===== src/rtl/tc_dbuf_ctrl.sv =====
// tc_dbuf_ctrl: sequences one output block through the D/C tile buffer.
// Loads N_ROWS rows of C, runs K passes of tensor-core read-modify-write over
// every tile, then drains N_ROWS rows back to memory.
module tc_dbuf_ctrl #(
  parameter int N_ROWS   = 16,
  parameter int NUM_TILE = 16,
  parameter int DW_COL   = 4,
  parameter int DW_K     = 8
) (
  input  logic              clk,
  input  logic              reset,
  input  logic              start,
  input  logic [DW_K-1:0]   k_iters,
  output logic              busy,
  output logic              done,
  input  logic              ld_valid,
  output logic              ld_ready,
  output logic              write_outside_en,
  output logic [DW_COL-1:0] row_in,
  output logic              tc_req,
  input  logic              tc_ack,
  input  logic              tc_done,
  output logic [DW_COL-1:0] ptr_out,
  output logic              write_inside_en,
  output logic [DW_COL-1:0] ptr_in,
  output logic              st_valid,
  input  logic              st_ready,
  output logic [DW_COL-1:0] row_out
);

  typedef enum logic [2:0] {
    IDLE  = 3'd0,
    LOAD  = 3'd1,
    ISSUE = 3'd2,
    WAIT  = 3'd3,
    DRAIN = 3'd4,
    DONE  = 3'd5
  } state_t;

  localparam logic [DW_COL-1:0] ROW_LAST  = DW_COL'(N_ROWS - 1);
  localparam logic [DW_COL-1:0] TILE_LAST = DW_COL'(NUM_TILE - 1);
  localparam logic [DW_K-1:0]   K_ONE     = DW_K'(1);

  state_t            state, state_nxt;
  logic [DW_COL-1:0] row, row_nxt;
  logic [DW_COL-1:0] tile, tile_nxt;
  logic [DW_K-1:0]   iter, iter_nxt;
  logic [DW_K-1:0]   k_reg, k_nxt;

  // State and counter registers; reset drops straight back to IDLE with clean counters
  always_ff @(posedge clk or negedge reset) begin
    if (!reset) begin
      state <= IDLE;
      row   <= '0;
      tile  <= '0;
      iter  <= '0;
      k_reg <= '0;
    end else begin
      state <= state_nxt;
      row   <= row_nxt;
      tile  <= tile_nxt;
      iter  <= iter_nxt;
      k_reg <= k_nxt;
    end
  end

  // Next-state and counter update; counters are returned to 0 at each phase end
  always_comb begin
    state_nxt = state;
    row_nxt   = row;
    tile_nxt  = tile;
    iter_nxt  = iter;
    k_nxt     = k_reg;
    unique case (state)
      IDLE: begin
        if (start) begin
          k_nxt     = k_iters;
          row_nxt   = '0;
          tile_nxt  = '0;
          iter_nxt  = '0;
          state_nxt = LOAD;
        end
      end
      LOAD: begin
        if (ld_valid) begin
          if (row == ROW_LAST) begin
            row_nxt   = '0;
            state_nxt = (k_reg == '0) ? DRAIN : ISSUE;
          end else begin
            row_nxt = row + 1'b1;
          end
        end
      end
      ISSUE: begin
        if (tc_ack) state_nxt = WAIT;
      end
      WAIT: begin
        if (tc_done) begin
          if (tile != TILE_LAST) begin
            tile_nxt  = tile + 1'b1;
            state_nxt = ISSUE;
          end else if (iter != (k_reg - K_ONE)) begin
            tile_nxt  = '0;
            iter_nxt  = iter + K_ONE;
            state_nxt = ISSUE;
          end else begin
            tile_nxt  = '0;
            state_nxt = DRAIN;
          end
        end
      end
      DRAIN: begin
        if (st_ready) begin
          if (row == ROW_LAST) begin
            row_nxt   = '0;
            state_nxt = DONE;
          end else begin
            row_nxt = row + 1'b1;
          end
        end
      end
      DONE: begin
        state_nxt = IDLE;
      end
      default: begin
        state_nxt = IDLE;
      end
    endcase
  end

  // Output decode; strobes depend only on the current state and the live handshake inputs
  always_comb begin
    busy             = (state != IDLE);
    done             = (state == DONE);
    ld_ready         = (state == LOAD);
    write_outside_en = (state == LOAD) && ld_valid;
    row_in           = row;
    tc_req           = (state == ISSUE);
    ptr_out          = tile;
    write_inside_en  = (state == WAIT) && tc_done;
    ptr_in           = tile;
    st_valid         = (state == DRAIN);
    row_out          = row;
  end

endmodule


===== config.mk =====
export PLATFORM = ihp-sg13g2
export DESIGN_NAME = tc_dbuf_ctrl
export DESIGN_NICKNAME = d
export VERILOG_FILES = /design/src/rtl/tc_dbuf_ctrl.sv
export SDC_FILE = /design/constraint.sdc
export NUM_CORES = 1
export LEC_CHECK = 0
export BUFFER_PORTS_ARGS = -buffer_cell sg13g2_buf_2
export CAP_MARGIN = 40
export CORE_ASPECT_RATIO = 1.25
export CORE_MARGIN = 25
export CORE_UTILIZATION = 40
export DETAILED_ROUTE_END_ITERATION = 8
export SLEW_MARGIN = 40
export SYNTH_ARGS = -nofsm -noshare
export SYNTH_HDL_FRONTEND = slang
export SYNTH_SLANG_ARGS = --single-unit

===== constraint.sdc =====
create_clock -name clk -period 2.1 [get_ports clk]
set_clock_uncertainty 0.2 [all_clocks]
set_input_delay 0.42 -clock clk [delete_from_list [all_inputs] [get_ports clk]]
set_output_delay 0.42 -clock clk [all_outputs]
set_load 0.02 [all_outputs]

===== ihp-sg13g2_excerpts/config.mk =====
# Some lines of ihp-sg13g2/config.mk
# The design's config.mk overrides what is set with ?=.
export DONT_USE_CELLS += \
sg13g2_lgcp_1 \
sg13g2_sighold \
sg13g2_slgcp_1 \
sg13g2_dfrbp_2
export IO_PLACER_V ?= Metal2
export IO_PLACER_H ?= Metal3
export CORE_MARGIN ?= 17.5
export PLACE_DENSITY ?= 0.65
export MIN_ROUTING_LAYER    ?= Metal2
export MAX_ROUTING_LAYER    ?= Metal5

===== ihp-sg13g2_excerpts/tech.lef =====
# Some lines of ihp-sg13g2/lef/sg13g2_tech.lef
LAYER Metal1
  TYPE ROUTING ;
  DIRECTION HORIZONTAL ;
  PITCH 0.42 ;
  WIDTH 0.16 ;
END Metal1
LAYER Metal2
  TYPE ROUTING ;
  DIRECTION VERTICAL ;
  PITCH 0.48 ;
  WIDTH 0.20 ;
END Metal2
LAYER Metal3
  TYPE ROUTING ;
  DIRECTION HORIZONTAL ;
  PITCH 0.42 ;
  WIDTH 0.20 ;
END Metal3
LAYER Metal4
  TYPE ROUTING ;
  DIRECTION VERTICAL ;
  PITCH 0.48 ;
  WIDTH 0.20 ;
END Metal4
LAYER Metal5
  TYPE ROUTING ;
  DIRECTION HORIZONTAL ;
  PITCH 0.42 ;
  WIDTH 0.20 ;
END Metal5
# Some lines of ihp-sg13g2/lef/sg13g2_stdcell.lef
SITE CoreSite
  CLASS CORE ;
  SIZE 0.48 BY 3.78 ;
END CoreSite

===== ihp-sg13g2_excerpts/setRC.tcl =====
# Some lines of ihp-sg13g2/setRC.tcl
# Resistance in kohm and capacitance in pF, per um of wire. Final timing uses extracted values instead.
set_layer_rc -layer Metal2 -resistance 2.53519E-03 -capacitance 1.69121E-04
set_layer_rc -layer Metal3 -resistance 1.54329E-03 -capacitance 1.82832E-04
set_layer_rc -layer Metal4 -resistance 6.31424E-04 -capacitance 1.66454E-04
set_layer_rc -layer Metal5 -resistance 6.84051E-04 -capacitance 8.57431E-05
set_wire_rc -signal -resistance 2.07259E-03 -capacitance 1.73072E-04
set_wire_rc -clock -resistance 2.48603E-03 -capacitance 1.44812E-04

===== ihp-sg13g2_excerpts/cells.lib =====
/* Excerpt of the cell library that the flow read, with its values unchanged. It holds, for a
   selection of cell families, the type with the most total area after synthesis (run 1). Some cells
   of the worst setup path after synthesis (run 1) are included. Delay tables are given for some
   arcs of that path. Everything else is left out. */
/* ihp-sg13g2/lib/sg13g2_stdcell_typ_1p20V_25C.lib */
library (sg13g2_stdcell_typ_1p20V_25C) {
  delay_model : table_lookup;
  capacitive_load_unit (1,pf);
  leakage_power_unit : "1pW";
  time_unit : "1ns";
  voltage_unit : "1V";
  nom_temperature : 25;
  nom_voltage : 1.2;
  operating_conditions (sg13g2_stdcell_typ_1p20V_25C) {
    process : 1;
    temperature : 25;
    voltage : 1.2;
  }
  lu_table_template (TIMING_DELAY_7x7ds1) {
    variable_1 : input_net_transition;
    variable_2 : total_output_net_capacitance;
  }
  cell (sg13g2_buf_4) {
    area : 14.5152;
    pin (X) {
      direction : "output";
      function : "A";
      timing () {
        related_pin : "A";
        timing_sense : positive_unate;
        timing_type : combinational;
        cell_fall (TIMING_DELAY_7x7ds1) {
          index_1 ("0.0186, 0.0966, 0.174, 0.3294, 0.6408, 1.263, 2.5074");
          index_2 ("0.001, 0.0936, 0.156, 0.2592, 0.432, 0.72, 1.2");
          values ( \
            "0.0624446, 0.126646, 0.162059, 0.219971, 0.3164, 0.47678, 0.744084", \
            "0.0998451, 0.165055, 0.200625, 0.258456, 0.354944, 0.515315, 0.782426", \
            "0.124525, 0.191821, 0.227359, 0.285247, 0.381483, 0.541902, 0.809068", \
            "0.159644, 0.231784, 0.267445, 0.325087, 0.421314, 0.581694, 0.848629", \
            "0.206049, 0.287523, 0.324136, 0.381138, 0.476863, 0.636349, 0.903047", \
            "0.260422, 0.356317, 0.393672, 0.451581, 0.546171, 0.704788, 0.970741", \
            "0.316414, 0.433542, 0.476436, 0.536923, 0.632485, 0.792146, 1.05667" \
          );
        }
      }
    }
    pin (A) {
      direction : "input";
      capacitance : 0.00370215;
      rise_capacitance : 0.0038592;
      fall_capacitance : 0.00354511;
    }
  }
  cell (sg13g2_dfrbpq_1) {
    area : 48.9888;
    cell_leakage_power : 510.516;
    pin (Q) {
      direction : "output";
      function : "IQ";
    }
    pin (CLK) {
      direction : "input";
      capacitance : 0.00276968;
      rise_capacitance : 0.00296935;
      fall_capacitance : 0.00253673;
    }
    pin (D) {
      direction : "input";
      capacitance : 0.00141962;
      rise_capacitance : 0.00140953;
      fall_capacitance : 0.00142972;
    }
    pin (RESET_B) {
      direction : "input";
      capacitance : 0.00508666;
      rise_capacitance : 0.00509659;
      fall_capacitance : 0.00507838;
    }
    ff (IQ,IQN) {
      clear : "RESET_B'";
      clocked_on : "CLK";
      next_state : "D";
    }
  }
  cell (sg13g2_mux2_1) {
    area : 18.144;
    cell_leakage_power : 246.339;
    pin (X) {
      direction : "output";
      function : "(!S*A0)+(S*A1)";
    }
    pin (A0) {
      direction : "input";
      capacitance : 0.00278055;
      rise_capacitance : 0.00282301;
      fall_capacitance : 0.00273808;
    }
    pin (A1) {
      direction : "input";
      capacitance : 0.00288461;
      rise_capacitance : 0.0029269;
      fall_capacitance : 0.00284232;
    }
    pin (S) {
      direction : "input";
      capacitance : 0.00505031;
      rise_capacitance : 0.00509659;
      fall_capacitance : 0.00500403;
    }
  }
  cell (sg13g2_nand2_1) {
    area : 7.2576;
    cell_leakage_power : 81.2456;
    pin (Y) {
      direction : "output";
      function : "!(A*B)";
    }
    pin (A) {
      direction : "input";
      capacitance : 0.00288593;
      rise_capacitance : 0.00292764;
      fall_capacitance : 0.00284422;
    }
    pin (B) {
      direction : "input";
      capacitance : 0.00297812;
      rise_capacitance : 0.00309603;
      fall_capacitance : 0.0028602;
    }
  }
  cell (sg13g2_o21ai_1) {
    area : 9.072;
    cell_leakage_power : 126.64;
    pin (Y) {
      direction : "output";
      function : "!((A1+A2)*B1)";
    }
    pin (A1) {
      direction : "input";
      capacitance : 0.00337155;
      rise_capacitance : 0.00346418;
      fall_capacitance : 0.00327892;
    }
    pin (A2) {
      direction : "input";
      capacitance : 0.0033406;
      rise_capacitance : 0.00352754;
      fall_capacitance : 0.00315366;
    }
    pin (B1) {
      direction : "input";
      capacitance : 0.00320963;
      rise_capacitance : 0.00329962;
      fall_capacitance : 0.00311964;
    }
  }
  cell (sg13g2_or4_1) {
    area : 14.5152;
    pin (X) {
      direction : "output";
      function : "(A+B+C+D)";
      timing () {
        related_pin : "A";
        timing_sense : positive_unate;
        timing_type : combinational;
        cell_fall (TIMING_DELAY_7x7ds1) {
          index_1 ("0.0186, 0.0966, 0.174, 0.3294, 0.6408, 1.263, 2.5074");
          index_2 ("0.001, 0.0234, 0.039, 0.0648, 0.108, 0.18, 0.3");
          values ( \
            "0.186325, 0.273292, 0.314355, 0.376627, 0.47518, 0.635858, 0.90263", \
            "0.21251, 0.299456, 0.341238, 0.403, 0.501472, 0.662333, 0.928837", \
            "0.231399, 0.318971, 0.360401, 0.422785, 0.520952, 0.681753, 0.948369", \
            "0.259576, 0.349301, 0.391453, 0.454151, 0.552887, 0.713769, 0.980452", \
            "0.297874, 0.392412, 0.436033, 0.500334, 0.599201, 0.760749, 1.0277", \
            "0.342544, 0.448359, 0.494647, 0.560988, 0.661532, 0.823234, 1.09098", \
            "0.390952, 0.517973, 0.570618, 0.642783, 0.748923, 0.912335, 1.18113" \
          );
        }
      }
    }
    pin (A) {
      direction : "input";
      capacitance : 0.00258785;
      rise_capacitance : 0.00260102;
      fall_capacitance : 0.00257468;
    }
    pin (B) {
      direction : "input";
      capacitance : 0.00249715;
      rise_capacitance : 0.00253225;
      fall_capacitance : 0.00246206;
    }
    pin (C) {
      direction : "input";
      capacitance : 0.00246439;
      rise_capacitance : 0.00251537;
      fall_capacitance : 0.00241342;
    }
    pin (D) {
      direction : "input";
      capacitance : 0.00238229;
      rise_capacitance : 0.00248657;
      fall_capacitance : 0.00227801;
    }
  }
}

==> Cells and area after synthesis (run 1), for the excerpt's cell types <==
{ "synth_cells_by_type": {"columns": ["cell", "count", "total_area_um2"], "rows": [
  ["dfrbpq_1", 27, 1322.7],
  ["o21ai_1", 27, 244.9],
  ["mux2_1", 10, 181.4],
  ["nand2_1", 23, 166.9],
  ["or4_1", 5, 72.6],
  ["buf_4", 2, 29.0],
  ["other types (27)", 120, 1128.4],
  ["all cells", 214, 3146.1]
]} }

==> Worst setup path after synthesis (run 1), arc by arc <==
OpenSTA, ideal clock, no wires.
{ "synth_path_start": {"kind": "reg2reg", "launch_clk_at_ns": 0.0000} }
{ "synth_arcs": {"columns": ["cell", "pins", "edges", "in_slew_ns", "fanout", "output_load_pF", "cell_delay_ns"], "rows": [
  ["dfrbpq_1", "CLK -> Q", "rise -> fall", 0.0000, 7, 0.0196, 0.1908],
  ["or4_1", "B -> X", "fall -> fall", 0.0677, 4, 0.0157, 0.2553],
  ["nor3_2", "C -> Y", "fall -> rise", 0.0828, 5, 0.0172, 0.1407],
  ["xnor2_1", "B -> Y", "rise -> fall", 0.1492, 1, 0.0030, 0.0886],
  ["a221oi_1", "A1 -> Y", "fall -> rise", 0.0441, 4, 0.0128, 0.2224],
  ["o21ai_1", "A1 -> Y", "rise -> fall", 0.2279, 1, 0.0036, 0.1117],
  ["buf_4", "A -> X", "fall -> fall", 0.0654, 8, 0.0226, 0.1001],
  ["or4_1", "A -> X", "fall -> fall", 0.0336, 1, 0.0029, 0.1987],
  ["nand3_1", "B -> Y", "fall -> rise", 0.0420, 1, 0.0014, 0.0390]
]} }
{ "synth_capture": {"t_arrival_ns": 1.3473, "t_required_ns": 1.7811, "slack_ns": 0.4339} }

==> results of run 1 <==
==> logic make-up (layout without fill, tap and decap cells) <==
kind of cell	after synthesis	in the layout	synth area share
and+or+nand+nor	96	96	0.283
AOI/OAI and AO/OA	47	47	0.145
DFF	27	27	0.420
buffers and inverters	27	66	0.0606
muxes	11	11	0.0640
xor gates and xnor gates	6	6	0.0277
==> worst reg2reg max path, stage delays in order, from the launching register on <==
cell      delay (ps)
dfrbpq_1         230
or4_1            290
nor3_2           170
xnor2_1          100
a221oi_1         260
o21ai_1          270
or4_1            250
nand3_1           40
==> worst min-delay path by stage <==
stage               depth (start not counted)               endpoint  slack, ps                  start
global placement                            1  ptr_in[2]$_DFFE_PN0P_        120  ptr_in[2]$_DFFE_PN0P_
detailed placement                          1  ptr_in[2]$_DFFE_PN0P_        130  ptr_in[2]$_DFFE_PN0P_
global route                                2  row_in[3]$_DFFE_PN0P_        160  row_in[3]$_DFFE_PN0P_
CTS                                         2  row_in[3]$_DFFE_PN0P_        140  row_in[3]$_DFFE_PN0P_
floorplan                                   2    iter[7]$_DFFE_PN0P_        110    iter[7]$_DFFE_PN0P_
finish                                      2  row_in[3]$_DFFE_PN0P_        140  row_in[3]$_DFFE_PN0P_
==> cell type report <==
class	count	area, µm²
fillers	462	3930
clock inverters	1	5.44
clock buffers	5	72.6
inverters	13	70.8
repair buffers	47	408
flip-flops and latches	27	1320
multi-input cells	160	1630
==> metal layers <==
layer	share of wire	wire length [µm]	vias to the layer above
Metal4	0.017	100	0
Metal3	0.40	2390	21
Metal5	0	0	-
Metal1	-	-	840
Metal2	0.59	3550	656
==> metrics by stage <==
stage / cell area [µm²] / util
after global routing: 3510 / 0.472
after global placement: 3430 / 0.462
final: 3510 / 0.472
after floorplan: 3150 / -
after detailed placement: 3430 / 0.462
after CTS: 3510 / 0.472
==> power groups by stage <==
| stage | Sequential (µW) | Combinational (µW) | Clock, µW |
|---|---|---|---|
| 6_report | 1140 | 774 | 194 |
| 5_1_grt | 1170 | 866 | 220 |
| 4_1_cts | 1140 | 783 | 199 |
| 3_5_place_dp | 1150 | 778 | 0 |
| 3_3_place_gp | 1150 | 772 | 0 |
| 2_1_floorplan | 1140 | 570 | 0 |
==> placed cells by master, fill, tap and decap left out, drive strengths merged <==
master,synthesis,routed
buf,14,52
xor2,2,2
or4,5,5
a22oi,3,3
nand2b,4,4
or2,3,3
nand3b,1,1
o21ai,27,27
nor2b,4,4
xnor2,4,4
and4,2,2
inv,13,14
or3,4,4
dfrbpq,27,27
nand3,12,12
nand2,24,24
a21o,2,2
and2,9,9
a221oi,3,3
nor3,13,13
mux2,11,11
nand4,1,1
a21oi,12,12
nor2,14,14
==> metrics.md, run 1 <==
| Metric | Value |
|---|---|
| Synthesized flop and latch total | `27` |
| Syn Area/Cell | `14.7 µm²` |
| Setup WS post-layout | `~180 ps` |
| Metal3 GRT Util | `0.0627` |
| GR Util Metal2 | `0.119` |
| Placed cells | `around 250` |
| Antenna viol nets, final | `0` |
| CTS buffer count | `5` |
| Critical path class | `register to register` |
| Crit path depth | `7` |
| Area leader, netlist | `dfrbpq_1` |
| Layout area overhead | `11.6%` |
| Total grt overflow | `0` |
| Clock share of power | `0.092` |
| Sw Share | `0.326` |
| Net Switching | `about 700 µW` |
| Clock Root Buffer | `buf_4` |
| Crit-path cells | `or4_1 -> nor3_2 -> xnor2_1 -> a221oi_1 -> o21ai_1 -> or4_1 -> nand3_1` |
| Count of cell types in the netlist | `33` |
| Ys Warns | `1` |
| Post-DR vias/cell | `6.00` |
| Antenna Cells | `0` |
| CP Max Fanout | `8` |
| Final Hold Fails | `0` |
| DPL Wire Length | `about 4800 µm` |
| Synth Instances | `approximately 210` |
| Required @ worst endpoint | `just under 2000 ps` |
| Int Pwr | `1420 µW` |
| Part of the power in registers | `0.541` |
| # Post-CTS Setup Buffers | `0` |
| Num rows | `25` |
| Via count | `between 1500 and 2000` |
| Initial DRC Count | `~130` |
| Final Max Slew Viols | `0` |
| Tot Pwr | `approximately 2100 µW` |
| Post-Synthesis Cell Area | `3150 µm²` |
| GR Util Metal4 | `0.00144` |
| DRT Pass-1 Iters | `4` |
| RSZ-0062 raised after global routing | `false` |
| Ys flop type | `dfrbpq_1` |
| Tapcells | `0` |
| Final period util | `0.914` |
| Share of cells above drive strength 1 | `0.202` |
| Post-synth top area share | `0.420` |
| Initial Utilization | `0.423` |
| Syn nets | `~230` |
| Worst path slowest cell | `or4_1` |
| Fmax | `about 0.52 GHz` |
| WL/cell | `23.9 µm` |
| Crit-path leading delay family | `simple AND/OR/NAND/NOR gates` |
| Final setup TNS | `0 ps` |
| FF-to-FF setup slack | `roughly 180 ps` |
| Largest net degree at the start of global routing | `9` |
| Commonest cells in the netlist | `27 x dfrbpq_1, 27 x o21ai_1, 23 x nand2_1, 14 x nor2_1, 13 x inv_1` |
| Arr. time, crit path | `~1800 ps` |
| Worst-path clk slew | `around 50 ps` |
| Final GP Congestion | `~0.5` |
| Deepest clock path buffer count | `2` |
| Fin nets | `~270` |
| Vias in the first global route | `1473` |
| Reg2Reg Depth | `7` |
| Clock H-tree levels | `2` |
| First-pass GRT wire length | `~9400 µm` |
| Pwr/cell area | `around 600 nW/µm²` |
| Hold Slack | `~140 ps` |
| Overall routing resource usage | `0.0443` |
| CP max stage delay | `290 ps` |
| Detailed Route WL | `around 6000 µm` |
| Slew @ Worst Pin | `347 ps` |
| Max-cap violations | `0` |
| Number of gates resized after CTS | `0` |
| Area contributors post-synth | `dfrbpq_1 42%, o21ai_1 7.8%, mux2_1 5.8%` |
| Max-fanout violation count | `0` |
| CTS Hold Bufs | `0` |
| Combinational share of power | `0.367` |
| Hold Path Class | `register to register` |
| Pre-CTS WS | `~210 ps` |
| Clock latency on the worst-skew pair | `~190 ps` |
| Slew headroom | `0.862` |
| Grt peak-use layer | `Metal2` |
| I/O Buffers | `37` |
| Die outline height | `between 100 and 150 µm` |
| Final setup fails | `0` |
| Die Wd | `~130 µm` |
| I/O pins | `38` |
| Critical path origin | `k_reg[1]$_DFFE_PN0P_` |
| Core area | `roughly 7400 µm²` |
| Peak VDD IR | `between 10000 and 15000 µV` |
| CP endpoint | `iter[5]$_DFFE_PN0P_` |
| Post-Layout Cell Count | `253` |
| Outcome | `completed` |
| DIE AREA | `approximately 19000 µm²` |
| Worst reg2reg path startpoint | `k_reg[1]$_DFFE_PN0P_` |
| CTS Sinks | `27` |
| Setup crit start kind | `register` |
| Static Leakage | `approximately 0.26 µW` |
| Min Tclk post-route | `about 1900 ps` |
| Reg-to-Reg End | `iter[5]$_DFFE_PN0P_` |
| TritonCTS clock tree | `built` |
| Endpoint class of the critical path | `register` |
| Initial antenna violation count | `0` |
| Most common cell on crit path | `or4_1` |
| Residual DRC | `0` |
| WP buf/inv | `0` |
| Sequential cell area fraction in the yosys report | `0.420` |
Power figures use the tool's default switching activity.
==> run 2: changes to the inputs <==
--- a/config.mk
+++ b/config.mk
@@ -11,6 +11,7 @@
 export CORE_MARGIN = 25
 export CORE_UTILIZATION = 40
 export DETAILED_ROUTE_END_ITERATION = 8
+export PLACE_DENSITY = 0.67
 export SLEW_MARGIN = 40
 export SYNTH_ARGS = -nofsm -noshare
 export SYNTH_HDL_FRONTEND = slang
==> run 2 against run 1 <==
Setup slack lost 2.5 ps. Register-to-register slack is essentially flat. Core utilization shrank 0.073 points. Flip-flop and latch count is the same. Critical endpoint is now iter[4]$_DFFE_PN0P_. Largest cell class unchanged. Critical path depth is the same. First-iteration DRC count shrank 22%. Highest routed layer is now Metal5.
==> metrics.md, run 2 (synthesis results as in run 1) <==
| Metric | Value |
|---|---|
| DPL Wire Length | `4940 µm (was 4840 µm)` |
| Initial antenna violation count | `0 (unchanged)` |
| WP buf/inv | `0 (unchanged)` |
| Final setup TNS | `0 ps (unchanged)` |
| Antenna viol nets, final | `0 (unchanged)` |
| Most common cell after layout, fill and taps aside | `buf_2 (unchanged)` |
| Overall routing resource usage | `0.0454 (was 0.0443)` |
| RSZ-0062 raised after global routing | `false (unchanged)` |
| Initial DRC Count | `101 (was 129)` |
| CP max stage delay | `280 ps (was 290 ps)` |
| Fmax | `0.520 GHz (was 0.521 GHz)` |
| CP endpoint | `iter[4]$_DFFE_PN0P_ (was iter[5]$_DFFE_PN0P_)` |
| Critical path origin | `k_reg[1]$_DFFE_PN0P_ (unchanged)` |
| Crit-path leading delay family | `simple AND/OR/NAND/NOR gates (unchanged)` |
| Total grt overflow | `0 (unchanged)` |
| Deepest clock path buffer count | `2 (unchanged)` |
| Outcome | `completed (unchanged)` |
| Part of the power in registers | `0.538 (was 0.541)` |
| Most common cell on crit path | `or4_1 (unchanged)` |
| Net Switching | `697 µW (was 688 µW)` |
| Sw Share | `0.329 (was 0.326)` |
| FF-to-FF setup slack | `180 ps (about the same)` |
| Worst-path clk slew | `50 ps (about the same)` |
| CP Max Fanout | `8 (unchanged)` |
| Slew @ Worst Pin | `347 ps (about the same)` |
| Reg-to-Reg End | `iter[4]$_DFFE_PN0P_ (was iter[5]$_DFFE_PN0P_)` |
| Slew headroom | `0.861 (was 0.862)` |
| Arr. time, crit path | `1800 ps (about the same)` |
| Final GP Congestion | `0.491 (was 0.502)` |
| Detailed Route WL | `6210 µm (was 6050 µm)` |
| Initial Utilization | `0.423 (unchanged)` |
| Tapcells | `0 (unchanged)` |
| Multi-input logic area | `1630 µm² (unchanged)` |
| DRT Pass-1 Iters | `5 (was 4)` |
| Required @ worst endpoint | `1980 ps (about the same)` |
| Hold Slack | `132 ps (was 137 ps)` |
| Final Max Slew Viols | `0 (unchanged)` |
| Die Wd | `129 µm (unchanged)` |
| I/O Buffers | `37 (unchanged)` |
| DIE AREA | `19300 µm² (unchanged)` |
| Share of cells above drive strength 1 | `0.206 (was 0.202)` |
| CTS Hold Bufs | `0 (unchanged)` |
| Most frequent cells in the layout | `38 x buf_2, 27 x o21ai_1, 27 x dfrbpq_1 (was 37 x buf_2, 27 x o21ai_1, 27 x dfrbpq_1)` |
| Crit path depth | `7 (unchanged)` |
| Int Pwr | `1420 µW (about the same)` |
| Pwr/cell area | `604 nW/µm² (was 600 nW/µm²)` |
| Layout area overhead | `11.5% (was 11.6%)` |
| Hold Path Class | `register to register (unchanged)` |
| Clock Root Buffer | `buf_4 (unchanged)` |
| Antenna Cells | `0 (unchanged)` |
| Reg area | `1320 µm² (unchanged)` |
| Final period util | `0.915 (was 0.914)` |
| Endpoint class of the critical path | `register (unchanged)` |
| Setup crit start kind | `register (unchanged)` |
| Worst path slowest cell | `or4_1 (unchanged)` |
| I/O pins | `38 (unchanged)` |
| Core area | `7440 µm² (unchanged)` |
| Fin nets | `268 (was 269)` |
| Max-fanout violation count | `0 (unchanged)` |
| Filler cells | `454 (was 462)` |
| Number of gates resized after CTS | `0 (unchanged)` |
| CTS Sinks | `27 (unchanged)` |
| Via count | `1570 (was 1517)` |
| # Post-CTS Setup Buffers | `0 (unchanged)` |
| WL/cell | `24.6 µm (was 23.9 µm)` |
| Static Leakage | `0.261 µW (was 0.259 µW)` |
| Max-cap violations | `0 (unchanged)` |
| Largest net degree at the start of global routing | `9 (unchanged)` |
| Setup WS post-layout | `178 ps (was 180 ps)` |
| Pre-CTS WS | `205 ps (was 211 ps)` |
| Final Hold Fails | `0 (unchanged)` |
| Die outline height | `149 µm (unchanged)` |
| Peak VDD IR | `6600 µV (was 12000 µV)` |
| Reg2Reg Depth | `7 (unchanged)` |
| Clock H-tree levels | `2 (unchanged)` |
| Post-DR vias/cell | `6.23 (was 6.00)` |
| Final setup fails | `0 (unchanged)` |
| First-pass GRT wire length | `9710 µm (was 9430 µm)` |
| Residual DRC | `0 (unchanged)` |
| Vias in the first global route | `1529 (was 1473)` |
| Min Tclk post-route | `1920 ps (about the same)` |
| Worst reg2reg path startpoint | `k_reg[1]$_DFFE_PN0P_ (unchanged)` |
| Clock latency on the worst-skew pair | `200 ps (was 190 ps)` |
| Combinational share of power | `0.368 (was 0.367)` |
| CTS buffer count | `5 (unchanged)` |
| Clock share of power | `0.094 (was 0.092)` |
| Critical path class | `register to register (unchanged)` |
| Num rows | `25 (unchanged)` |
| Crit-path cells | `or4_1 -> nor3_2 -> xnor2_1 -> a221oi_1 -> o21ai_1 -> or4_1 -> nand3_1 (unchanged)` |
| TritonCTS clock tree | `built (unchanged)` |
[run 2: cell count changes in the layout (fill, tap and decap cells not counted)]
cell	before	now
buf_1	10	8
buf_2	37	38
[run 2: per-stage QoR]
step / utilization / cell area (µm²) / total power [µW] / std cells
detailed placement: 0.461 / 3430 / 1930 / 246
global placement: 0.461 / 3430 / 1920 / 246
floorplan: - / 3150 / 1710 / 214
finish: 0.471 / 3510 / 2120 / 252
CTS: 0.471 / 3510 / 2130 / 252
global route: 0.471 / 3510 / 2260 / 252
[run 2: layout make-up]
| cell class | count | area share |
|---|---|---|
| repair buffers | 46 | 0.115 |
| inverters | 13 | 0.0202 |
| clock inverters | 1 | 0.00155 |
| flip-flops and latches | 27 | 0.377 |
| multi-input cells | 160 | 0.466 |
| clock buffers | 5 | 0.0207 |
[run 2: power groups by stage]
stage | clock (µW) | sequential, µW | combinational, µW
floorplan | 0 | 1140 | 570
global placement | 0 | 1140 | 774
detailed placement | 0 | 1150 | 782
CTS | 204 | 1140 | 785
global route | 224 | 1170 | 868
finish | 199 | 1140 | 780
[run 2: layer usage]
| layer | share of wire | track usage | routed length (µm) |
|---|---|---|---|
| Metal5 | 0.0018 | 0 | 11 |
| Metal4 | 0.017 | 0 | 104 |
| Metal3 | 0.40 | 0.0631 | 2450 |
| Metal2 | 0.59 | 0.125 | 3640 |
[run 2: worst min-delay path by stage]
| stage | from | end | slack (ps) | depth (start not counted) |
|---|---|---|---|---|
| floorplan | iter[7]$_DFFE_PN0P_ | iter[7]$_DFFE_PN0P_ | 110 | 2 |
| global placement | ptr_in[2]$_DFFE_PN0P_ | ptr_in[2]$_DFFE_PN0P_ | 120 | 1 |
| detailed placement | ptr_in[2]$_DFFE_PN0P_ | ptr_in[2]$_DFFE_PN0P_ | 120 | 1 |
| CTS | ptr_in[2]$_DFFE_PN0P_ | ptr_in[2]$_DFFE_PN0P_ | 140 | 1 |
| global route | row_in[3]$_DFFE_PN0P_ | row_in[3]$_DFFE_PN0P_ | 160 | 2 |
| finish | ptr_in[2]$_DFFE_PN0P_ | ptr_in[2]$_DFFE_PN0P_ | 130 | 1 |
[run 2: worst register-to-register path, stage by stage (launching register included)]
cell and delay [ps]:
dfrbpq_1 230, or4_1 280, nor3_2 180, xnor2_1 100
a221oi_1 260, o21ai_1 270, or4_1 250, nand3_1 40
==> run 3: changes to the inputs <==
--- a/config.mk
+++ b/config.mk
@@ -5,6 +5,7 @@
 export SDC_FILE = /design/constraint.sdc
 export NUM_CORES = 1
 export LEC_CHECK = 0
+export ABC_AREA = 1
 export BUFFER_PORTS_ARGS = -buffer_cell sg13g2_buf_2
 export CAP_MARGIN = 40
 export CORE_ASPECT_RATIO = 1.25
==> run 3 against run 2 <==
Combinational power increased by 3.3%. Largest power group unchanged. Cell area decreased by 2.1%. Die area decreased by 2.3%.
==> metrics.md, run 3 <==
| Metric | Value |
|---|---|
| Most common cell on crit path | `nand2_1 (was or4_1)` |
| Final setup fails | `0 (unchanged)` |
| WL/cell | `20.1 µm (was 24.6 µm)` |
| Initial antenna violation count | `0 (unchanged)` |
| DIE AREA | `18800 µm² (was 19300 µm²)` |
| Hold Path Class | `register to register (unchanged)` |
| Max-fanout violation count | `0 (unchanged)` |
| Count of cell types in the netlist | `29 (was 33)` |
| Sequential cell area fraction in the yosys report | `0.436 (was 0.420)` |
| Worst hold endpoint | `row_in[3]$_DFFE_PN0P_ (was ptr_in[2]$_DFFE_PN0P_)` |
| Antenna viol nets, final | `0 (unchanged)` |
| Die Wd | `128 µm (was 129 µm)` |
| Clock latency on the worst-skew pair | `200 ps (about the same)` |
| Endpoint class of the critical path | `register (unchanged)` |
| Residual DRC | `0 (unchanged)` |
| Number of gates resized after CTS | `0 (unchanged)` |
| Clock H-tree levels | `2 (unchanged)` |
| Fmax | `0.558 GHz (was 0.520 GHz)` |
| Syn Area/Cell | `13.0 µm² (was 14.7 µm²)` |
| Post-Layout Cell Count | `274 (was 252)` |
| Deepest clock path buffer count | `2 (unchanged)` |
| Num rows | `25 (unchanged)` |
| Clock Root Buffer | `buf_4 (unchanged)` |
| Synth Instances | `233 (was 214)` |
| Post-DR vias/cell | `5.37 (was 6.23)` |
| Largest net degree at the start of global routing | `9 (unchanged)` |
| FF-to-FF setup slack | `310 ps (was 180 ps)` |
| Fin nets | `290 (was 268)` |
| Initial DRC Count | `69 (was 101)` |
| CTS buffer count | `5 (unchanged)` |
| Reg2Reg Depth | `11 (was 7)` |
| CTS Sinks | `27 (unchanged)` |
| RSZ-0062 raised after global routing | `false (unchanged)` |
| Required @ worst endpoint | `1980 ps (about the same)` |
| Vias in the first global route | `1518 (was 1529)` |
| Max-cap violations | `0 (unchanged)` |
| CTS Hold Bufs | `0 (unchanged)` |
| Overall routing resource usage | `0.0418 (was 0.0454)` |
| Initial Utilization | `0.415 (was 0.423)` |
| DPL Wire Length | `4560 µm (was 4940 µm)` |
| Area contributors post-synth | `dfrbpq_1 44%, nand2_1 14%, nor2_1 6.5% (was dfrbpq_1 42%, o21ai_1 7.8%, mux2_1 5.8%)` |
| Detailed Route WL | `5510 µm (was 6210 µm)` |
| Post-synth top area share | `0.436 (was 0.420)` |
| Worst reg2reg path startpoint | `k_reg[1]$_DFFE_PN0P_ (unchanged)` |
| # Post-CTS Setup Buffers | `0 (unchanged)` |
| CP Max Fanout | `8 (unchanged)` |
| Commonest cells in the netlist | `57 x nand2_1, 31 x inv_1, 27 x dfrbpq_1, 27 x nor2_1, 14 x nand3_1 (was 27 x dfrbpq_1, 27 x o21ai_1, 23 x nand2_1, 14 x nor2_1, 13 x inv_1)` |
| Most common cell after layout, fill and taps aside | `nand2_1 (was buf_2)` |
| Critical path class | `register to register (unchanged)` |
| Ys flop type | `dfrbpq_1 (unchanged)` |
| Final setup TNS | `0 ps (unchanged)` |
| Final period util | `0.854 (was 0.915)` |
| TritonCTS clock tree | `built (unchanged)` |
| Antenna Cells | `0 (unchanged)` |
| I/O pins | `38 (unchanged)` |
| WP buf/inv | `1 (was 0)` |
| Placed cells | `268 (was 246)` |
| Static Leakage | `0.252 µW (was 0.261 µW)` |
| Worst Min Path Start | `row_in[3]$_DFFE_PN0P_ (was ptr_in[2]$_DFFE_PN0P_)` |
| Peak VDD IR | `4440 µV (was 6600 µV)` |
| Final GP Congestion | `0.521 (was 0.491)` |
| First-pass GRT wire length | `8980 µm (was 9710 µm)` |
| Worst path slowest cell | `dfrbpq_1 (was or4_1)` |
| Slew headroom | `0.887 (was 0.861)` |
| Most frequent cells in the layout | `57 x nand2_1, 37 x buf_2, 32 x inv_1 (was 38 x buf_2, 27 x o21ai_1, 27 x dfrbpq_1)` |
| Worst hold stages | `2 (was 1)` |
| Setup crit start kind | `register (unchanged)` |
| Syn nets | `248 (was 229)` |
| Outcome | `completed (unchanged)` |
| Share of cells above drive strength 1 | `0.193 (was 0.206)` |
| Core area | `7300 µm² (was 7440 µm²)` |
| Via count | `1472 (was 1570)` |
| Area leader, netlist | `dfrbpq_1 (unchanged)` |
| Worst-path clk slew | `50 ps (about the same)` |
| Layout area overhead | `13.2% (was 11.5%)` |
| Slew @ Worst Pin | `282 ps (was 347 ps)` |
| Final Hold Fails | `0 (unchanged)` |
| CP max stage delay | `220 ps (was 280 ps)` |
| Tapcells | `0 (unchanged)` |
| Crit-path leading delay family | `simple AND/OR/NAND/NOR gates (unchanged)` |
| Reg-to-Reg End | `iter[3]$_DFFE_PN0P_ (was iter[4]$_DFFE_PN0P_)` |
| Cell with the most instances after synthesis | `nand2_1` |
| Post-Synthesis Cell Area | `3030 µm² (was 3150 µm²)` |
| I/O Buffers | `37 (unchanged)` |
| Min Tclk post-route | `1790 ps (was 1920 ps)` |
| Arr. time, crit path | `1670 ps (was 1800 ps)` |
| Synthesized flop and latch total | `27 (unchanged)` |
| Crit-path cells | `nor2_2 -> nand4_1 -> nor2_2 -> nand3b_1 -> nand2_1 -> xnor2_1 -> nand3_1 -> buf_1 -> nand2_2 -> nand2_1 -> nand2_1 (was or4_1 -> nor3_2 -> xnor2_1 -> a221oi_1 -> o21ai_1 -> or4_1 -> nand3_1)` |
| Ys Warns | `1 (unchanged)` |
| DRT Pass-1 Iters | `4 (was 5)` |
| Final Max Slew Viols | `0 (unchanged)` |
| Pwr/cell area | `595 nW/µm² (was 604 nW/µm²)` |
| Die outline height | `147 µm (was 149 µm)` |
| Total grt overflow | `0 (unchanged)` |
## run 3: cell count changes after synthesis, moves of 6 or more
| cell | delta |
|---|---|
| and2_1 | -6 |
| inv_1 | +18 |
| mux2_1 | -8 |
| nand2_1 | +34 |
| nor2_1 | +13 |
| o21ai_1 | -16 |
## run 3: final cells by class
class                      instances  area (µm²)
clock inverter                     1        5.44
fill                             461        3870
multi-input combinational        163        1450
timing repair buffer              45         401
inverter                          33         183
sequential                        27        1320
clock buffer                       5        72.6
## run 3: how the worst max path moves through the flow
stage / from / to / slack, ps / cells past startpoint
finish: k_reg[1]$_DFFE_PN0P_ / iter[3]$_DFFE_PN0P_ / 310 / 11
global route: k_reg[1]$_DFFE_PN0P_ / iter[6]$_DFFE_PN0P_ / 70 / 11
CTS: k_reg[1]$_DFFE_PN0P_ / iter[1]$_DFFE_PN0P_ / 300 / 11
detailed placement: k_reg[1]$_DFFE_PN0P_ / iter[5]$_DFFE_PN0P_ / 320 / 11
global placement: k_reg[1]$_DFFE_PN0P_ / iter[0]$_DFFE_PN0P_ / 380 / 11
floorplan: state[1]$_DFFE_PN0P_ / iter[1]$_DFFE_PN0P_ / 620 / 9
## run 3: cells by family (layout without fill, tap and decap cells)
group           Yosys count  count (layout)  synth area share
compound gates           28              28            0.0891
mux                       2               2            0.0120
buf+inv                  43              84            0.0867
xor+xnor                  8               8            0.0383
simple gates            125             125             0.338
flops                    27              27             0.436
## run 3: report_power, final
group / switching, µW / internal, µW
Combinational: 490 / 316
Clock: 114 / 89.7
Sequential: 101 / 933
## run 3: through the flow
stage                     setup WS [ps]  hold slack, ps   util  power, µW  cell area, µm²
after floorplan                     616            86.2      -       1620            3030
after global placement              375            91.0  0.459       1850            3350
after detailed placement            322             101  0.459       1860            3350
after CTS                           302             115  0.470       2060            3430
after global routing               75.0             145  0.470       2200            3430
final                               307             111  0.470       2040            3430
## run 3: metal layers
layer	wire (µm)	vias to the layer above	track usage
Metal1	-	834	-
Metal2	3130	624	0.109
Metal3	2350	14	0.0625
Metal4	42	0	0
Metal5	0	-	0
## run 3: worst reg2reg max path: stages, from the launching register on
cell and delay, ps:
dfrbpq_1 220, nor2_2 100, nand4_1 180, nor2_2 90, nand3b_1 140, nand2_1 80, xnor2_1 130, nand3_1 160
buf_1 160, nand2_2 100, nand2_1 70, nand2_1 30
